<file path="src/rtl/jt900h_blkseq_if.sv">
// Handshake bundle around the TLCS-900H block transfer/search sequencer.
// The master side is the sequencer itself. The slave side is the
// decoder, the index address unit and memory.
interface jt900h_blkseq_if;
    // Decoder request
    logic        start;
    logic [1:0]  kind;
    logic        rep;
    logic        wsize;
    logic [15:0] bc_init;
    logic [15:0] cmp_val;
    logic        abort;

    // Index address unit handshake
    logic        idx_en;
    logic        use_last;
    logic        ldd_write;
    logic        idx_ok;
    logic [23:0] idx_addr;

    // Memory request and response
    logic [23:0] mem_addr;
    logic        mem_rd;
    logic        mem_we;
    logic [15:0] mem_wdata;
    logic [15:0] mem_rdata;
    logic        mem_ack;

    // Results back to the register bank and flags
    logic [15:0] bc;
    logic        bc_we;
    logic        flag_v;
    logic        flag_z;
    logic        busy;
    logic        done;

    modport master (
        input  start, kind, rep, wsize, bc_init, cmp_val, abort,
        input  idx_ok, idx_addr, mem_rdata, mem_ack,
        output idx_en, use_last, ldd_write,
        output mem_addr, mem_rd, mem_we, mem_wdata,
        output bc, bc_we, flag_v, flag_z, busy, done
    );

    modport slave (
        output start, kind, rep, wsize, bc_init, cmp_val, abort,
        output idx_ok, idx_addr, mem_rdata, mem_ack,
        input  idx_en, use_last, ldd_write,
        input  mem_addr, mem_rd, mem_we, mem_wdata,
        input  bc, bc_we, flag_v, flag_z, busy, done
    );
endinterface

</file>
<file path="src/rtl/jt900h_blkseq.sv">
// Block transfer/search sequencer for LDI/LDD/CPI/CPD and their repeat forms.
// Each iteration fetches an address from the index unit, reads one element,
// writes it back for LD kinds, then decrements BC and updates V/Z.
module jt900h_blkseq (
    input  logic            clk,
    input  logic            rst_n,
    input  logic            cen,
    jt900h_blkseq_if.master bus
);
    typedef enum logic [2:0] {IDLE, ADDR, RD, WR, UPD, FIN} state_t;
    typedef enum logic [1:0] {WR_LDD, WR_FIRST, WR_HOLD} wrPhase_t;

    state_t      state_q, state_d;
    wrPhase_t    wrPhase_q, wrPhase_d;
    logic        isCp_q, isCp_d;
    logic        rep_q, rep_d;
    logic        wsize_q, wsize_d;
    logic [15:0] cmpVal_q, cmpVal_d;
    logic [15:0] count_q, count_d;
    logic [23:0] srcAddr_q, srcAddr_d;
    logic [23:0] dstAddr_q, dstAddr_d;
    logic [15:0] data_q, data_d;
    logic        notFirst_q, notFirst_d;
    logic        flagV_q, flagV_d;
    logic        flagZ_q, flagZ_d;

    logic [15:0] newCount;
    logic        newV;
    logic        dataMatch;

    logic        idxEn, useLast, lddWrite;
    logic [23:0] memAddr;
    logic        memRd, memWe;
    logic [15:0] bcOut;
    logic        bcWe, flagVOut, flagZOut;

    // Outcome of the element in flight: the decremented count and whether the
    // data matched the compare value (only the low byte counts in byte mode).
    always_comb begin
        newCount = count_q - 16'd1;
        newV     = (newCount != 16'd0);
        if (wsize_q) begin
            dataMatch = isCp_q && (data_q == cmpVal_q);
        end else begin
            dataMatch = isCp_q && (data_q[7:0] == cmpVal_q[7:0]);
        end
    end

    // Next-state and output decode. Nothing advances without cen, so pulses
    // last one cen cycle. Strobes are only honoured in the state that asks.
    always_comb begin
        state_d    = state_q;
        wrPhase_d  = wrPhase_q;
        isCp_d     = isCp_q;
        rep_d      = rep_q;
        wsize_d    = wsize_q;
        cmpVal_d   = cmpVal_q;
        count_d    = count_q;
        srcAddr_d  = srcAddr_q;
        dstAddr_d  = dstAddr_q;
        data_d     = data_q;
        notFirst_d = notFirst_q;
        flagV_d    = flagV_q;
        flagZ_d    = flagZ_q;

        idxEn    = 1'b0;
        useLast  = 1'b0;
        lddWrite = 1'b0;
        memAddr  = 24'd0;
        memRd    = 1'b0;
        memWe    = 1'b0;
        bcOut    = count_q;
        bcWe     = 1'b0;
        flagVOut = flagV_q;
        flagZOut = flagZ_q;

        case (state_q)
            IDLE: begin
                if (cen && bus.start) begin
                    isCp_d     = bus.kind[1];
                    rep_d      = bus.rep;
                    wsize_d    = bus.wsize;
                    cmpVal_d   = bus.cmp_val;
                    count_d    = bus.bc_init;
                    notFirst_d = 1'b0;
                    state_d    = ADDR;
                end
            end
            ADDR: begin
                idxEn   = 1'b1;
                useLast = notFirst_q;
                if (cen && bus.idx_ok) begin
                    srcAddr_d = bus.idx_addr;
                    state_d   = RD;
                end
            end
            RD: begin
                memRd   = 1'b1;
                memAddr = srcAddr_q;
                if (cen && bus.mem_ack) begin
                    data_d    = wsize_q ? bus.mem_rdata : {8'h00, bus.mem_rdata[7:0]};
                    wrPhase_d = WR_LDD;
                    state_d   = isCp_q ? UPD : WR;
                end
            end
            WR: begin
                case (wrPhase_q)
                    WR_LDD: begin
                        lddWrite = 1'b1;
                        if (cen) begin
                            wrPhase_d = WR_FIRST;
                        end
                    end
                    WR_FIRST: begin
                        // The index unit presents XDE now; pass it straight
                        // through and keep a copy in case memory stalls.
                        memWe   = 1'b1;
                        memAddr = bus.idx_addr;
                        if (cen) begin
                            dstAddr_d = bus.idx_addr;
                            if (bus.mem_ack) begin
                                state_d = UPD;
                            end else begin
                                wrPhase_d = WR_HOLD;
                            end
                        end
                    end
                    WR_HOLD: begin
                        memWe   = 1'b1;
                        memAddr = dstAddr_q;
                        if (cen && bus.mem_ack) begin
                            state_d = UPD;
                        end
                    end
                    default: begin
                        wrPhase_d = WR_LDD;
                    end
                endcase
            end
            UPD: begin
                bcOut    = newCount;
                bcWe     = 1'b1;
                flagVOut = newV;
                flagZOut = dataMatch;
                if (cen) begin
                    count_d = newCount;
                    flagV_d = newV;
                    flagZ_d = dataMatch;
                    if (rep_q && newV && !dataMatch && !bus.abort) begin
                        notFirst_d = 1'b1;
                        state_d    = ADDR;
                    end else begin
                        state_d = FIN;
                    end
                end
            end
            FIN: begin
                if (cen) begin
                    state_d = IDLE;
                end
            end
            default: begin
                state_d = IDLE;
            end
        endcase
    end

    // State and datapath registers; reset drops any sequence in progress.
    always_ff @(posedge clk or negedge rst_n) begin
        if (!rst_n) begin
            state_q    <= IDLE;
            wrPhase_q  <= WR_LDD;
            isCp_q     <= 1'b0;
            rep_q      <= 1'b0;
            wsize_q    <= 1'b0;
            cmpVal_q   <= 16'd0;
            count_q    <= 16'd0;
            srcAddr_q  <= 24'd0;
            dstAddr_q  <= 24'd0;
            data_q     <= 16'd0;
            notFirst_q <= 1'b0;
            flagV_q    <= 1'b0;
            flagZ_q    <= 1'b0;
        end else begin
            state_q    <= state_d;
            wrPhase_q  <= wrPhase_d;
            isCp_q     <= isCp_d;
            rep_q      <= rep_d;
            wsize_q    <= wsize_d;
            cmpVal_q   <= cmpVal_d;
            count_q    <= count_d;
            srcAddr_q  <= srcAddr_d;
            dstAddr_q  <= dstAddr_d;
            data_q     <= data_d;
            notFirst_q <= notFirst_d;
            flagV_q    <= flagV_d;
            flagZ_q    <= flagZ_d;
        end
    end

    assign bus.idx_en    = idxEn;
    assign bus.use_last  = useLast;
    assign bus.ldd_write = lddWrite;
    assign bus.mem_addr  = memAddr;
    assign bus.mem_rd    = memRd;
    assign bus.mem_we    = memWe;
    assign bus.mem_wdata = data_q;
    assign bus.bc        = bcOut;
    assign bus.bc_we     = bcWe;
    assign bus.flag_v    = flagVOut;
    assign bus.flag_z    = flagZOut;
    assign bus.busy      = (state_q != IDLE);
    assign bus.done      = (state_q == FIN);
endmodule

</file>
<file path="src/flat_wrapper.sv">
// flat-port wrapper written by rule: the top's interface ports become plain ports
module jt900h_blkseq_flat 
  (clk, rst_n, cen, bus_start, bus_kind, bus_rep, bus_wsize, bus_bc_init, bus_cmp_val, bus_abort, bus_idx_ok, bus_idx_addr, bus_mem_rdata, bus_mem_ack, bus_idx_en, bus_use_last, bus_ldd_write, bus_mem_addr, bus_mem_rd, bus_mem_we, bus_mem_wdata, bus_bc, bus_bc_we, bus_flag_v, bus_flag_z, bus_busy, bus_done);
  jt900h_blkseq_if bus_i ();
  input  logic clk;
  input  logic rst_n;
  input  logic cen;
  input wire logic [$bits(bus_i.start)-1:0] bus_start;
  input wire logic [$bits(bus_i.kind)-1:0] bus_kind;
  input wire logic [$bits(bus_i.rep)-1:0] bus_rep;
  input wire logic [$bits(bus_i.wsize)-1:0] bus_wsize;
  input wire logic [$bits(bus_i.bc_init)-1:0] bus_bc_init;
  input wire logic [$bits(bus_i.cmp_val)-1:0] bus_cmp_val;
  input wire logic [$bits(bus_i.abort)-1:0] bus_abort;
  input wire logic [$bits(bus_i.idx_ok)-1:0] bus_idx_ok;
  input wire logic [$bits(bus_i.idx_addr)-1:0] bus_idx_addr;
  input wire logic [$bits(bus_i.mem_rdata)-1:0] bus_mem_rdata;
  input wire logic [$bits(bus_i.mem_ack)-1:0] bus_mem_ack;
  output wire logic [$bits(bus_i.idx_en)-1:0] bus_idx_en;
  output wire logic [$bits(bus_i.use_last)-1:0] bus_use_last;
  output wire logic [$bits(bus_i.ldd_write)-1:0] bus_ldd_write;
  output wire logic [$bits(bus_i.mem_addr)-1:0] bus_mem_addr;
  output wire logic [$bits(bus_i.mem_rd)-1:0] bus_mem_rd;
  output wire logic [$bits(bus_i.mem_we)-1:0] bus_mem_we;
  output wire logic [$bits(bus_i.mem_wdata)-1:0] bus_mem_wdata;
  output wire logic [$bits(bus_i.bc)-1:0] bus_bc;
  output wire logic [$bits(bus_i.bc_we)-1:0] bus_bc_we;
  output wire logic [$bits(bus_i.flag_v)-1:0] bus_flag_v;
  output wire logic [$bits(bus_i.flag_z)-1:0] bus_flag_z;
  output wire logic [$bits(bus_i.busy)-1:0] bus_busy;
  output wire logic [$bits(bus_i.done)-1:0] bus_done;
  assign bus_i.start = bus_start;
  assign bus_i.kind = bus_kind;
  assign bus_i.rep = bus_rep;
  assign bus_i.wsize = bus_wsize;
  assign bus_i.bc_init = bus_bc_init;
  assign bus_i.cmp_val = bus_cmp_val;
  assign bus_i.abort = bus_abort;
  assign bus_i.idx_ok = bus_idx_ok;
  assign bus_i.idx_addr = bus_idx_addr;
  assign bus_i.mem_rdata = bus_mem_rdata;
  assign bus_i.mem_ack = bus_mem_ack;
  assign bus_idx_en = bus_i.idx_en;
  assign bus_use_last = bus_i.use_last;
  assign bus_ldd_write = bus_i.ldd_write;
  assign bus_mem_addr = bus_i.mem_addr;
  assign bus_mem_rd = bus_i.mem_rd;
  assign bus_mem_we = bus_i.mem_we;
  assign bus_mem_wdata = bus_i.mem_wdata;
  assign bus_bc = bus_i.bc;
  assign bus_bc_we = bus_i.bc_we;
  assign bus_flag_v = bus_i.flag_v;
  assign bus_flag_z = bus_i.flag_z;
  assign bus_busy = bus_i.busy;
  assign bus_done = bus_i.done;
  jt900h_blkseq u_core (.clk(clk), .rst_n(rst_n), .cen(cen), .bus(bus_i));
endmodule
</file>
<file path="config.mk">
export PLATFORM = asap7
export DESIGN_NAME = jt900h_blkseq_flat
export DESIGN_NICKNAME = d
export VERILOG_FILES = /design/src/rtl/jt900h_blkseq_if.sv /design/src/rtl/jt900h_blkseq.sv /design/src/flat_wrapper.sv
export SDC_FILE = /design/constraint.sdc
export NUM_CORES = 1
export LEC_CHECK = 0
export BUFFER_PORTS_ARGS = -buffer_cell BUFx2_ASAP7_75t_R
export CORE_MARGIN = 1.2
export CORE_UTILIZATION = 56
export CORNER = TC
export CTS_CLUSTER_SIZE = 14
export DETAILED_ROUTE_END_ITERATION = 7
export PLACE_DENSITY = 0.82
export SYNTH_ARGS = -nofsm -noshare
export SYNTH_HDL_FRONTEND = slang
export SYNTH_SLANG_ARGS = --single-unit
</file>
<file path="constraint.sdc">
# times in ps, capacitances in fF
create_clock -name clk -period 347 [get_ports clk]
set_input_delay 69.4 -clock clk [delete_from_list [all_inputs] [get_ports clk]]
set_output_delay 69.4 -clock clk [all_outputs]
set_load 10 [all_outputs]
</file>
## Word-level counts from Yosys, hierarchy flattened

Index checks and enable logic that the tools add are counted.

- Register bits: 107
- Logic and storage cells: 102
- Memories kept: 0
- Output and inout bits: 66
- Bits in latches: 0
- RAM bits: 0
- Bits in read-only memories: 0

- Reduce and logical (&&, ||, !) cells: 26
- Divide/modulo/power cells: 0
- Shift operators: 0
- Equal/unequal tests: 22
- Add/sub/neg operators: 1
- Bitwise gates (word level): 0
- Muxes and demuxes: 40
- $lt $le $gt $ge: 0
- Multiply operators: 0

Operators by type and width:

| cell | number |
|---|---|
| $pmux 24 s2 | 2 |
| $mux 16 | 4 |
| $pmux 16 s2 | 1 |
| $mux 3 | 10 |
| $pmux 3 s6 | 1 |
| $eq 16x16->1 | 1 |
| $reduce_bool 16->1 | 1 |
| $sub 16x1->16 const B | 1 |
| $mux 1 | 14 |
| $ne 3x3->1 const B | 4 |
| $reduce_and 9->1 | 1 |
| $eq 8x8->1 | 1 |
| $logic_and 1x1->1 | 8 |
| $mux 2 | 4 |
| $ne 2x1->1 const B | 4 |
| $reduce_and 2->1 | 4 |
| $eq 3x2->1 const B | 2 |
| $eq 3x3->1 const B | 2 |
| $ne 2x2->1 const B | 3 |
| $ne 3x2->1 const B | 2 |
| $pmux 2 s3 | 1 |
| $pmux 3 s2 | 1 |
| $reduce_and 3->1 | 2 |
| $reduce_and 6->1 | 1 |
| other kinds (12) | 14 |

## Logic depth before layout (Yosys ltp)

Gate-level depths: netlist of run 1.

- Word-level depth: 9
- Gate-level depth with buffers: 10
- Mapped depth without buffers: 7

## Least setup slack after synthesis of run 1

No wires, ideal clock.

- Path kind: reg-to-output
- Start: register u_core.state_q[2]
- End: output port bus_mem_addr[10]
- Setup slack: -25.8 ps
- Cell stages (with the launch flop): 9
- Buffers on the path: 3
- Data required time: 277.6 ps
- Data arrival time: 303.4 ps
- Cells stage by stage: DFFASRHQNx1 > BUFx2 > INVx1 > OR3x1 > OR3x1 > BUFx2 > BUFx2 > NOR2x1 > AO221x1

- Word-level cells in the longest chain between the ends: 2
- Elaborated cells on any way between the ends: 3

Ends and longest elaborated chain:

| item | line | text |
|---|---|---|
| start, declared | jt900h_blkseq.sv:13 | `state_t state_q, state_d;` |
| start signal, assigned | jt900h_blkseq.sv:185 | `state_q <= state_d;` |
| $eq 3x2->1 | jt900h_blkseq.sv:77 | `case (state_q)` |
| $pmux 24 s2 (*) | jt900h_blkseq.sv:77 |  |
| end, declared | flat_wrapper.sv:22 | `output wire logic [$bits(bus_i.mem_addr)-1:0] bus_mem_addr;` |

Mark *: on every way between the ends. The rest lies on a longest branch, timed or not.

## Final worst setup path of run 1

- Start: register u_core.count_q[3]
- End: output port bus_flag_v

- Word-level cells in the longest chain between the ends: 3

Ends and longest elaborated chain:

| item | line | text |
|---|---|---|
| start, declared | jt900h_blkseq.sv:19 | `logic [15:0] count_q, count_d;` |
| start signal, assigned | jt900h_blkseq.sv:191 | `count_q <= count_d;` |
| $sub 16x1->16 | jt900h_blkseq.sv:40 | `newCount = count_q - 16'd1;` |
| $reduce_bool 16->1 | jt900h_blkseq.sv:41 | `newV = (newCount != 16'd0);` |
| $mux 1 | jt900h_blkseq.sv:77 |  |
| end, declared | flat_wrapper.sv:28 | `output wire logic [$bits(bus_i.flag_v)-1:0] bus_flag_v;` |

No other way between the ends.

==> results of run 1 <==
[worst register-to-register path, stage delays in order, from the launching register on]
cell	delay, ps
DFFASRHQNx1	65
BUFx3	24
INVx3	9
OR3x2	45
INVx3	20
BUFx6f	24
BUFx4	29
AO21x1	24
BUFx3	32
NOR2x1	18
AO221x1	33
[cells in the mapped netlist (all sizes together)]
cell type and n:
AND2 27, AND3 25, AND4 7, AND5 5, AO21 108, AO22 3
AO221 27, AO222 3, AO31 1, AO32 2, AOI21 7, AOI22 3
AOI221 1, BUF 43, DFFASRHQN 107, INV 66, NAND2 15, NOR2 101
OA21 10, OA211 3, OAI21 10, OAI22 1, OR2 4, OR3 9
OR4 4, TIEHI 1, XNOR2 11, XOR2 20
[what timing repair did]
| action | CTS | global route |
|---|---|---|
| endpoints found under the setup margin | 46 | 47 |
| setup buffers | 22 | 17 |
| cloned | 6 | 3 |
| pin swaps | 21 | 18 |
| resized for setup | 170 | 46 |
[layout make-up]
| type | instances | share of cell area [%] |
|---|---|---|
| Multi-Input combinational cell | 407 | 36.5 |
| Sequential cell | 107 | 33.7 |
| Timing Repair Buffer | 232 | 19.6 |
| Tie cell | 107 | 3.89 |
| Inverter | 66 | 2.48 |
| Tap cell | 92 | 2.23 |
| Clock buffer | 12 | 1.12 |
| Clock inverter | 4 | 0.339 |
| Timing Repair inverter | 1 | 0.0970 |
[metrics by stage]
stage	setup slack, ps	utilization, %	hold slack, ps	setup TNS, ps	cell area [sq um]
after global routing	-84.9	77.3	8.03	-2833	120
after detailed placement	-11.2	69.6	57.3	-23.6	108
after global placement	-10.1	69.6	56.8	-18.4	108
after floorplan	-12.4	-	48.2	-128	93.8
after CTS	-70.5	75.5	11.1	-2338	117
final	-76.3	77.3	10.1	-2373	120
[flip-flops by register name (all words and copies together) (netlist names)]
register              cells
u_core.dstAddr_q         24
u_core.srcAddr_q         24
u_core.bus.mem_wdata     16
u_core.cmpVal_q          16
u_core.count_q           16
u_core.state_q            3
u_core.wrPhase_q          2
u_core.flagV_q            1
u_core.flagZ_q            1
u_core.isCp_q             1
u_core.notFirst_q         1
u_core.rep_q              1
u_core.wsize_q            1
[path summary, 6_finish.rpt]
path                                         from                   end  slack, ps  cells after the start
worst max-delay path            u_core.count_q[3]            bus_flag_v        -76                      6
worst min-delay path                        rst_n  u_core.srcAddr_q[17]         10                      1
worst min register to register  u_core.notFirst_q     u_core.notFirst_q         56                      1
max in group asynchronous                   rst_n    u_core.cmpVal_q[2]        222                      2
worst max register to register  u_core.state_q[1]     u_core.count_q[4]         20                     10
min in group clk                   bus_cmp_val[8]    u_core.cmpVal_q[8]         16                      2
[report_power, final]
| part | switching, mW | internal (mW) |
|---|---|---|
| clock network | 0.126 | 0.0764 |
| logic | 0.978 | 0.844 |
| registers | 0.151 | 0.627 |
| total | 1.25 | 1.55 |
[per-layer routing]
metal | vias up | track usage, %
M6 | 0 | 0
M2 | 3858 | 24.9
M5 | 0 | 3.39
M3 | 606 | 22.5
M7 | - | 0
M4 | 86 | 3.80
M1 | 2599 | -
[logic make-up (layout without fill, tap and decap cells)]
kind of cell	after synthesis	after routing	synth area share, %
simple gates	197	197	20.3
compound gates	179	179	21.3
buf+inv	109	315	7.03
flops	107	107	45.7
xor+xnor	31	31	5.63
other cells	1	107	0.0492
==> summary.txt, run 1 <==
Outcome
  • Status: complete, but fails checks
  • Failing checks: setup timing

Finish
  • Reg area: 40.6 sq um
  • # diodes: 0
  • Multi-input logic area: 43.9 sq um
  • Layout Nets: 1,014
  • Final std cells w/o fill: 1,028
  • Syn-to-layout area delta: 35.4%
  • Share of cells above drive strength 1: 39.7%
  • Commonest non-fill, non-tap cells in the layout: AO21x1 (107), DFFASRHQNx1 (107), TIEHIx1 (107)
  • Filler cells: 684

Placed design
  • IO buf count: 147
  • Post-Place Cells: 970
  • Dpl hpwl: 1430 um
  • Global placement routability congestion: 0.588

Clock network
  • Htree depth: 3
  • CTS tree: built
  • CTS buffer count: 9
  • Clock-pin slew on the worst setup and hold paths: 33 ps
  • Max clock buf depth: 2
  • Clock Tree Root: BUFx4
  • Clk sink count: 107
  • Clock latency at the later pin of the worst-skew pair: 67 ps
  • Hold-fix buffers at CTS: 0

Setup path
  • Max incr delay on CP: 68 ps
  • Cell chain of the critical path: AND5x2 > AND5x2 > XNOR2x1 > AND5x2 > AOI21x1 > BUFx6f
  • CP top delay family: simple AND/OR/NAND/NOR gates
  • CP Capture Type: output pin
  • Critical Path AT: 354 ps
  • Crit path buf inv count: 1
  • WS Path Type: reg2out
  • CP Launch Type: flip-flop
  • Max FO, Critical Path: 7
  • Crit-path slowest cell: DFFASRHQNx1
  • Cell mode on critical path: AND5x2
  • WP data required: 278 ps

Drt
  • Via density: 6.95
  • DR pass1 iterations: 4
  • DRC viols: 0
  • Highest Signal Layer: M5
  • Wire length on M2: 713 um
  • Initial DRC count: 165
  • Routed wl M3: 1090 um
  • Antenna Nets Post-Route: 0
  • DRT Wirelength: 2150 um
  • Via count: 7,149
  • M4 wire len: 262 um
  • Avg WL per Cell: 2.09 um

Floorplanning
  • Initial Util: 57.1%
  • Die height: 15.0 um
  • Site Rows: 46
  • # IOs: 149
  • Die ar.: 225 sq um
  • Die width: 15.0 um
  • Core region area: 156 sq um

Logic synthesis
  • Ys Warns: 1
  • Ranking of synthesized cells by area: DFFASRHQNx1 (46%), AO21x1 (11%), NOR2x1 (9.9%)
  • Syn Area/Cell: 0.142 sq um
  • Post-synthesis sequential area ratio: 45.7%
  • Leading area contributor after synthesis: DFFASRHQNx1
  • Post-synthesis register bit count: 107
  • Top-area cell type share of the netlist area: 45.7%
  • Unique masters post-synth: 34
  • Mapped cell area: 88.8 sq um
  • Mapped Cells: 624

GRT
  • First-pass GRT wire length: 3310 um
  • All-layer global routing usage: 11.2%
  • Pin count of the biggest net entering global routing: 49
  • Gr ovfl total: 0
  • Vias in the first global route: 6,606

Pwr
  • Leakage: 98.7 nW
  • Max VDD drop: 4.97 mV
  • Power Total: 2.80 mW
  • PwrDens: 23,300 nW/um^2

Timing
  • Skew final: 5.75 ps
  • Tcrit/Tclk final: 122%
  • Final min period: 423 ps
  • RSZ-0062 raised after global routing: yes
  • # setup viols final: 45
  • Worst slew pin tran: 121 ps
  • Fin worst setup slack: -76.3 ps
  • Max Slew Vio Count: 0
  • FMAX: 2360 MHz
  • Max-slew headroom: 62.1%
  • Hold Vio Cnt, Final: 0

Min path
  • Hold Path Class: in2async

Run
  • # Max-Cap Violations: 0
(Power assumes the default switching activity.)
==> run 2: changes to the inputs <==
Settings changed: BUFFER_PORTS_ARGS -buffer_cell BUFx2_ASAP7_75t_R to -buffer_cell BUFx4_ASAP7_75t_R, HOLD_SLACK_MARGIN from default to 12.0, RECOVER_POWER from default to 25.
==> summary.txt, run 2 (synthesis results as in run 1) <==
Run
  • # Max-Cap Violations: 0 (unchanged)

Setup path
  • FF-to-FF path depth: 10 (unchanged)
  • WS Path Type: reg2out (unchanged)
  • FF-to-FF setup slack: 12 ps (was 20 ps)
  • Cell chain of the critical path: AND5x2 > AND2x4 > AND5x1 > XNOR2x2 > AO21x2 > BUFx6f (was AND5x2 > AND5x2 > XNOR2x1 > AND5x2 > AOI21x1 > BUFx6f)
  • WP data required: 278 ps (about the same)
  • RR Startpoint: u_core.state_q[2] (was u_core.state_q[1])
  • Worst r2r dst: u_core.count_q[7] (was u_core.count_q[4])
  • CP Capture Type: output pin (unchanged)
  • Worst setup startpoint: u_core.count_q[2] (was u_core.count_q[3])
  • Crit path buf inv count: 1 (unchanged)
  • Crit-path slowest cell: DFFASRHQNx1 (unchanged)
  • CP Launch Type: flip-flop (unchanged)
  • CP top delay family: simple AND/OR/NAND/NOR gates (unchanged)
  • Critical Path AT: 354 ps (about the same)
  • Max incr delay on CP: 69 ps (was 68 ps)
  • Critical Path End: bus_bc[10] (was bus_flag_v)
  • Max FO, Critical Path: 6 (was 7)
  • Crit. path cell count: 6 (unchanged)

Clock network
  • Clock Tree Root: BUFx4 (unchanged)
  • CTS tree: built (unchanged)
  • CTS buffer count: 9 (unchanged)
  • Clock latency at the later pin of the worst-skew pair: 69 ps (was 67 ps)
  • Htree depth: 3 (unchanged)
  • Max clock buf depth: 2 (unchanged)
  • Hold-fix buffers at CTS: 0 (unchanged)
  • Clk sink count: 107 (unchanged)
  • Clock-pin slew on the worst setup and hold paths: 33 ps (about the same)

Drt
  • DR pass1 iterations: 4 (unchanged)
  • DRT Wirelength: 2130 um (was 2150 um)
  • Initial DRC count: 212 (was 165)
  • Via density: 6.89 (was 6.95)
  • Routed wl M3: 1090 um (about the same)
  • Avg WL per Cell: 2.07 um (was 2.09 um)
  • Wire length on M2: 680 um (was 713 um)
  • Via count: 7,096 (was 7,149)
  • Antenna Nets Post-Route: 0 (unchanged)
  • M4 wire len: 280 um (was 262 um)
  • DRC viols: 0 (unchanged)

Pwr
  • PwrDens: 23,000 nW/um^2 (was 23,300 nW/um^2)
  • Power Total: 2.84 mW (was 2.80 mW)
  • Max VDD drop: 5.37 mV (was 4.97 mV)
  • Leakage: 106 nW (was 98.7 nW)

Timing
  • Hold WS: 23.0 ps (was 10.1 ps)
  • Worst slew pin tran: 260 ps (was 121 ps)
  • Skew final: 6.23 ps (was 5.75 ps)
  • Max-slew headroom: 18.6% (was 62.1%)
  • Hold Vio Cnt, Final: 0 (unchanged)
  • Max Slew Vio Count: 0 (unchanged)
  • # setup viols final: 44 (was 45)
  • FMAX: 2360 MHz (about the same)
  • Final min period: 423 ps (about the same)
  • Fin worst setup slack: -76.0 ps (was -76.3 ps)
  • Tcrit/Tclk final: 122% (about the same)
  • RSZ-0062 raised after global routing: yes (unchanged)

Floorplanning
  • # IOs: 149 (unchanged)
  • Site Rows: 46 (unchanged)
  • Initial Util: 57.1% (unchanged)
  • Die height: 15.0 um (unchanged)
  • Die width: 15.0 um (unchanged)
  • Core region area: 156 sq um (unchanged)
  • Die ar.: 225 sq um (unchanged)

Finish
  • Biggest regs: u_core.dstAddr_q x24, u_core.srcAddr_q x24 (unchanged)
  • Syn-to-layout area delta: 39.1% (was 35.4%)
  • Reg area: 40.6 sq um (unchanged)
  • # diodes: 0 (unchanged)
  • Final std cells w/o fill: 1,030 (was 1,028)
  • Layout Nets: 1,016 (was 1,014)
  • Share of cells above drive strength 1: 39.6% (was 39.7%)
  • Filler cells: 717 (was 684)
  • Multi-input logic area: 43.7 sq um (was 43.9 sq um)
  • Commonest non-fill, non-tap cells in the layout: AO21x1 (107), BUFx4 (107), DFFASRHQNx1 (107), TIEHIx1 (107), NOR2x1 (97) (was AO21x1 (107), DFFASRHQNx1 (107), TIEHIx1 (107))
  • Layout Utilization: 79.4% (was 77.3%)

Placed design
  • IO buf count: 147 (unchanged)
  • Post-Place Cells: 970 (unchanged)
  • Global placement routability congestion: 0.570 (was 0.588)
  • Dpl hpwl: 1450 um (was 1430 um)

GRT
  • All-layer global routing usage: 11.4% (was 11.2%)
  • Vias in the first global route: 6,847 (was 6,606)
  • First-pass GRT wire length: 3360 um (was 3310 um)
  • Pin count of the biggest net entering global routing: 58 (was 49)
  • Gr ovfl total: 0 (unchanged)

Outcome
  • Status: complete, but fails checks (unchanged)
  • Failing checks: setup timing (unchanged)

Min path
  • Hold Path Class: in2reg (was in2async)
==> run 2: cell types whose count changed in the layout (fill, tap and decap cells not counted), moves of 2 or more <==
cell | before | now
NOR2x1 | 95 | 97
AND2x2 | 20 | 18
NOR2x2 | 6 | 4
AND2x4 | 7 | 9
BUFx3 | 54 | 58
BUFx4 | 10 | 107
BUFx2 | 100 | 2
BUFx12f | 2 | 6
INVx4 | 0 | 2
BUFx6f | 73 | 68
==> run 2: area by class of cell <==
class                      instances  area share [%]
clock buffer                      11            1.05
clock inverter                     5           0.437
inverter                          66            2.44
multi-input combinational        407            35.4
sequential                       107            32.8
tap                               92            2.17
tie                              107            3.79
timing repair buffer             234            21.8
timing repair inverter             1          0.0826
==> run 2: power breakdown <==
part | internal, mW | switching (mW)
logic | 0.878 | 0.980
clock network | 0.0783 | 0.130
registers | 0.627 | 0.147
==> run 2: worst min path at each step <==
stage	from	endpoint	cells past startpoint
floorplan	rst_n	u_core.bus.mem_wdata[0]	0
global placement	u_core.notFirst_q	u_core.notFirst_q	1
detailed placement	u_core.notFirst_q	u_core.notFirst_q	1
CTS	bus_cmp_val[11]	u_core.cmpVal_q[11]	2
global route	bus_cmp_val[11]	u_core.cmpVal_q[11]	2
finish	bus_cmp_val[9]	u_core.cmpVal_q[9]	2
==> run 2: timing repair <==
item,in CTS,in global routing
gates cloned,5,1
setup buffers,30,14
pin swaps,28,20
endpoints found under the setup margin,46,51
resized for setup,146,27
==> run 2: per-layer routing <==
layer,vias up,track usage [%],part of all wire (%)
M1,2602,-,-
M2,3810,24.6,32
M3,595,23.9,51
M4,89,3.76,13
M5,0,3.27,3.8
M6,0,0,0
M7,-,0,0
==> run 2: stage by stage <==
stage / worst slack [ps] / TNS, ps / cell area [sq um]
finish: -76.0 / -2244 / 124
global route: -85.4 / -2705 / 124
CTS: -73.4 / -2010 / 122
detailed placement: -13.0 / -22.7 / 112
global placement: -9.73 / -13.2 / 112
floorplan: -12.4 / -128 / 93.8
==> run 2: worst register-to-register path, delay by kind of cell (launching register included) <==
kind,cells,stage delay (ps)
buffers and inverters,5,110
AND/OR/NAND/NOR,3,91
AO/OA/AOI/OAI,2,44
flip-flops,1,72
==> run 3: changes to the inputs <==
Settings changed: ABC_AREA from default to 1, SKIP_CTS_REPAIR_TIMING from default to 1, TNS_END_PERCENT from default to 5.
==> summary.txt, run 3 <==
Outcome
  • Status: complete, but fails checks (unchanged)
  • Failing checks: setup timing (unchanged)

Drt
  • Via density: 6.81 (was 6.89)
  • Initial DRC count: 206 (was 212)
  • Antenna Nets Post-Route: 0 (unchanged)
  • DRC viols: 0 (unchanged)
  • Via count: 7,229 (was 7,096)
  • DRT Wirelength: 2080 um (was 2130 um)
  • Avg WL per Cell: 1.96 um (was 2.07 um)
  • DR pass1 iterations: 4 (unchanged)

Setup path
  • RR Startpoint: u_core.state_q[1] (was u_core.state_q[2])
  • Crit-path slowest cell: DFFASRHQNx1 (unchanged)
  • CP Launch Type: flip-flop (unchanged)
  • Max incr delay on CP: 69 ps (about the same)
  • WS Path Type: reg2out (unchanged)
  • Worst setup startpoint: u_core.count_q[6] (was u_core.count_q[2])
  • CP Capture Type: output pin (unchanged)
  • Critical Path AT: 361 ps (was 354 ps)
  • WP data required: 278 ps (about the same)
  • Cell chain of the critical path: NAND2x1 > NOR2x1 > NAND2x2 > NOR3x2 > XOR2x2 > NOR2x1 > NAND2x1 > NOR2x2 > AOI21x1 > BUFx6f (was AND5x2 > AND2x4 > AND5x1 > XNOR2x2 > AO21x2 > BUFx6f)
  • Max FO, Critical Path: 5 (was 6)

Finish
  • Biggest regs: u_core.dstAddr_q x24, u_core.srcAddr_q x24 (unchanged)
  • Most common cell after layout, fill and taps aside: BUFx4
  • # diodes: 0 (unchanged)
  • Final std cells w/o fill: 1,061 (was 1,030)
  • Layout Utilization: 75.4% (was 79.4%)
  • Share of cells above drive strength 1: 31.9% (was 39.6%)
  • Layout Nets: 1,045 (was 1,016)
  • Syn-to-layout area delta: 31.6% (was 39.1%)
  • Commonest non-fill, non-tap cells in the layout: BUFx4 (119), AO21x1 (117), NOR2x1 (110) (was AO21x1 (107), BUFx4 (107), DFFASRHQNx1 (107), TIEHIx1 (107), NOR2x1 (97))

Logic synthesis
  • Post-synthesis compound-gate area fraction: 21.6% (was 21.3%)
  • Largest family of logic cells by synthesized area: simple AND/OR/NAND/NOR gates (was compound AO/OA/AOI/OAI gates)
  • Synth cell count leaders: AO21x1 (118), NOR2x1 (113), DFFASRHQNx1 (107), INVx1 (74), AND3x1 (48) (was AO21x1 (108), DFFASRHQNx1 (107), NOR2x1 (101), INVx1 (65), BUFx2 (34))
  • Synth Flop Type: DFFASRHQNx1 (unchanged)
  • Xor/xnor share of the synthesized area: 3.43% (was 5.63%)
  • Adder-Cell Fraction of Synth Area: 0% (unchanged)
  • Top-area cell type share of the netlist area: 43.4% (was 45.7%)
  • Post-synthesis register bit count: 107 (unchanged)
  • Simple-gate portion of the synthesized area: 24.3% (was 20.3%)
  • Top-count cell post-synth: AO21x1 (unchanged)
  • Syn Area/Cell: 0.138 sq um (was 0.142 sq um)
  • Asr flop ratio synth: 100% (unchanged)
  • Post-synthesis sequential area ratio: 43.4% (was 45.7%)
  • Ranking of synthesized cells by area: DFFASRHQNx1 (43%), AO21x1 (11%), NOR2x1 (11%) (was DFFASRHQNx1 (46%), AO21x1 (11%), NOR2x1 (9.9%))
  • Mapped Cells: 677 (was 624)
  • Mapped cell area: 93.4 sq um (was 88.8 sq um)
  • Leading area contributor after synthesis: DFFASRHQNx1 (unchanged)
  • Ys Warns: 1 (unchanged)
  • Unique masters post-synth: 33 (was 34)

Clock network
  • Clock-pin slew on the worst setup and hold paths: 32 ps (was 33 ps)
  • Htree depth: 3 (unchanged)
  • Clock Tree Root: BUFx4 (unchanged)
  • Clk sink count: 107 (unchanged)
  • Max clock buf depth: 2 (unchanged)
  • CTS buffer count: 9 (unchanged)
  • CTS tree: built (unchanged)
  • Clock latency at the later pin of the worst-skew pair: 69 ps (about the same)

Timing
  • RSZ-0062 raised after global routing: yes (unchanged)
  • Skew final: 5.38 ps (was 6.23 ps)
  • FMAX: 2320 MHz (was 2360 MHz)
  • # setup viols final: 43 (was 44)
  • Max Slew Vio Count: 0 (unchanged)
  • Hold Vio Cnt, Final: 0 (unchanged)
  • Max-slew headroom: 25.1% (was 18.6%)
  • Fin worst setup slack: -83.6 ps (was -76.0 ps)
  • Final min period: 431 ps (was 423 ps)
  • Worst slew pin tran: 240 ps (was 260 ps)
  • Tcrit/Tclk final: 124% (was 122%)

Placed design
  • Post-Place Cells: 1,044 (was 970)
  • IO buf count: 147 (unchanged)
  • Global placement routability congestion: 0.579 (was 0.570)
  • Dpl hpwl: 1570 um (was 1450 um)

Floorplanning
  • Die width: 15.3 um (was 15.0 um)
  • Die height: 15.3 um (was 15.0 um)
  • Site Rows: 47 (was 46)
  • Initial Util: 57.3% (was 57.1%)
  • # IOs: 149 (unchanged)
  • Die ar.: 235 sq um (was 225 sq um)
  • Core region area: 163 sq um (was 156 sq um)

Pwr
  • Max VDD drop: 5.93 mV (was 5.37 mV)
  • Leakage: 96.8 nW (was 106 nW)
  • Power Total: 2.55 mW (was 2.84 mW)
  • Comb power frac: 63.6% (was 65.4%)
  • Sw frac: 46.4% (was 44.3%)
  • Internal Dissipation: 1.37 mW (was 1.58 mW)
  • Clock power frac: 8.1% (was 7.3%)
  • Seq pwr share: 28.3% (was 27.3%)
  • PwrDens: 20,800 nW/um^2 (was 23,000 nW/um^2)
  • P_sw: 1.19 mW (was 1.26 mW)

GRT
  • Pin count of the biggest net entering global routing: 49 (was 58)
  • Vias in the first global route: 7,055 (was 6,847)
  • Gr ovfl total: 0 (unchanged)
  • First-pass GRT wire length: 3340 um (was 3360 um)
  • All-layer global routing usage: 10.9% (was 11.4%)

Min path
  • Hold Path Class: in2reg (unchanged)
  • Hold Startpoint: bus_cmp_val[14] (was bus_cmp_val[9])

Run
  • # Max-Cap Violations: 0 (unchanged)
run 3: cell count changes in the layout (fill, tap and decap cells not counted), moves of 9 or more:
cell and delta:
AO221x1 +21, INVx1 +9, AO21x1 +10, AND2x4 -9, NOR2x1 +13, AO221x2 -19, BUFx3 -14, AND3x1 +24
XOR2x2 -10, BUFx6f -21, BUFx4 +12, NAND2x1 +19
run 3: layout make-up:
class                      count  area, sq um
multi-input combinational    451         46.9
clock buffer                  12         1.40
clock inverter                 4        0.583
fill                         811         40.2
sequential                   107         40.6
timing repair buffer         207         22.5
tap                           94         2.74
tie                          107         4.68
inverter                      79         3.59
run 3: final timing paths:
check                                  endpoint  slack [ps]  depth (start not counted)
setup / recovery                     bus_flag_v         -84                         10
hold / removal              u_core.cmpVal_q[14]          23                          2
setup reg to reg              u_core.count_q[6]          23                          7
hold reg to reg               u_core.notFirst_q          59                          1
max in group asynchronous   u_core.cmpVal_q[11]         139                          2
min in group asynchronous  u_core.srcAddr_q[18]          43                          1
run 3: per-layer routing:
layer / share of wire [%] / vias up / wire [um] / global-route usage [%]
M3: 51 / 546 / 1060 / 22.6
M6: 0.048 / 0 / 1 / 0
M4: 12 / 93 / 241 / 3.41
M1: - / 2708 / - / -
M5: 3.8 / 2 / 79 / 3.23
M2: 34 / 3880 / 702 / 24.3
M7: 0 / - / 0 / 0
run 3: per-stage QoR:
stage / hold WS, ps / worst slack, ps / instance area [sq um] / TNS [ps]
floorplan: 48.2 / -55.1 / 98.1 / -318
global placement: 59.9 / -14.7 / 118 / -18.9
detailed placement: 60.6 / -19.7 / 118 / -39.6
CTS: 21.2 / -101 / 120 / -2942
global route: 18.2 / -101 / 123 / -2784
finish: 23.3 / -83.6 / 123 / -2203
run 3: logic make-up (layout without fill, tap and decap cells):
family          after synthesis  count (layout)
compound gates              192             192
xor+xnor                     20              20
buf+inv                     118             302
flops                       107             107
other cells                   1             107
simple gates                239             239
run 3: power groups by stage:
stage	sequential, mW	clock (mW)	combinational, mW
after global placement	0.728	0	1.53
after detailed placement	0.734	0	1.55
final	0.723	0.206	1.62
after CTS	0.722	0.207	1.55
after global routing	0.733	0.218	1.68
after floorplan	0.734	0	1.17
run 3: critical path, delay by kind of cell (launching register included):
family,cells,cell delay [ps]
xor+xnor,1,40
compound gates,1,15
flops,1,69
buf+inv,1,25
simple gates,7,141
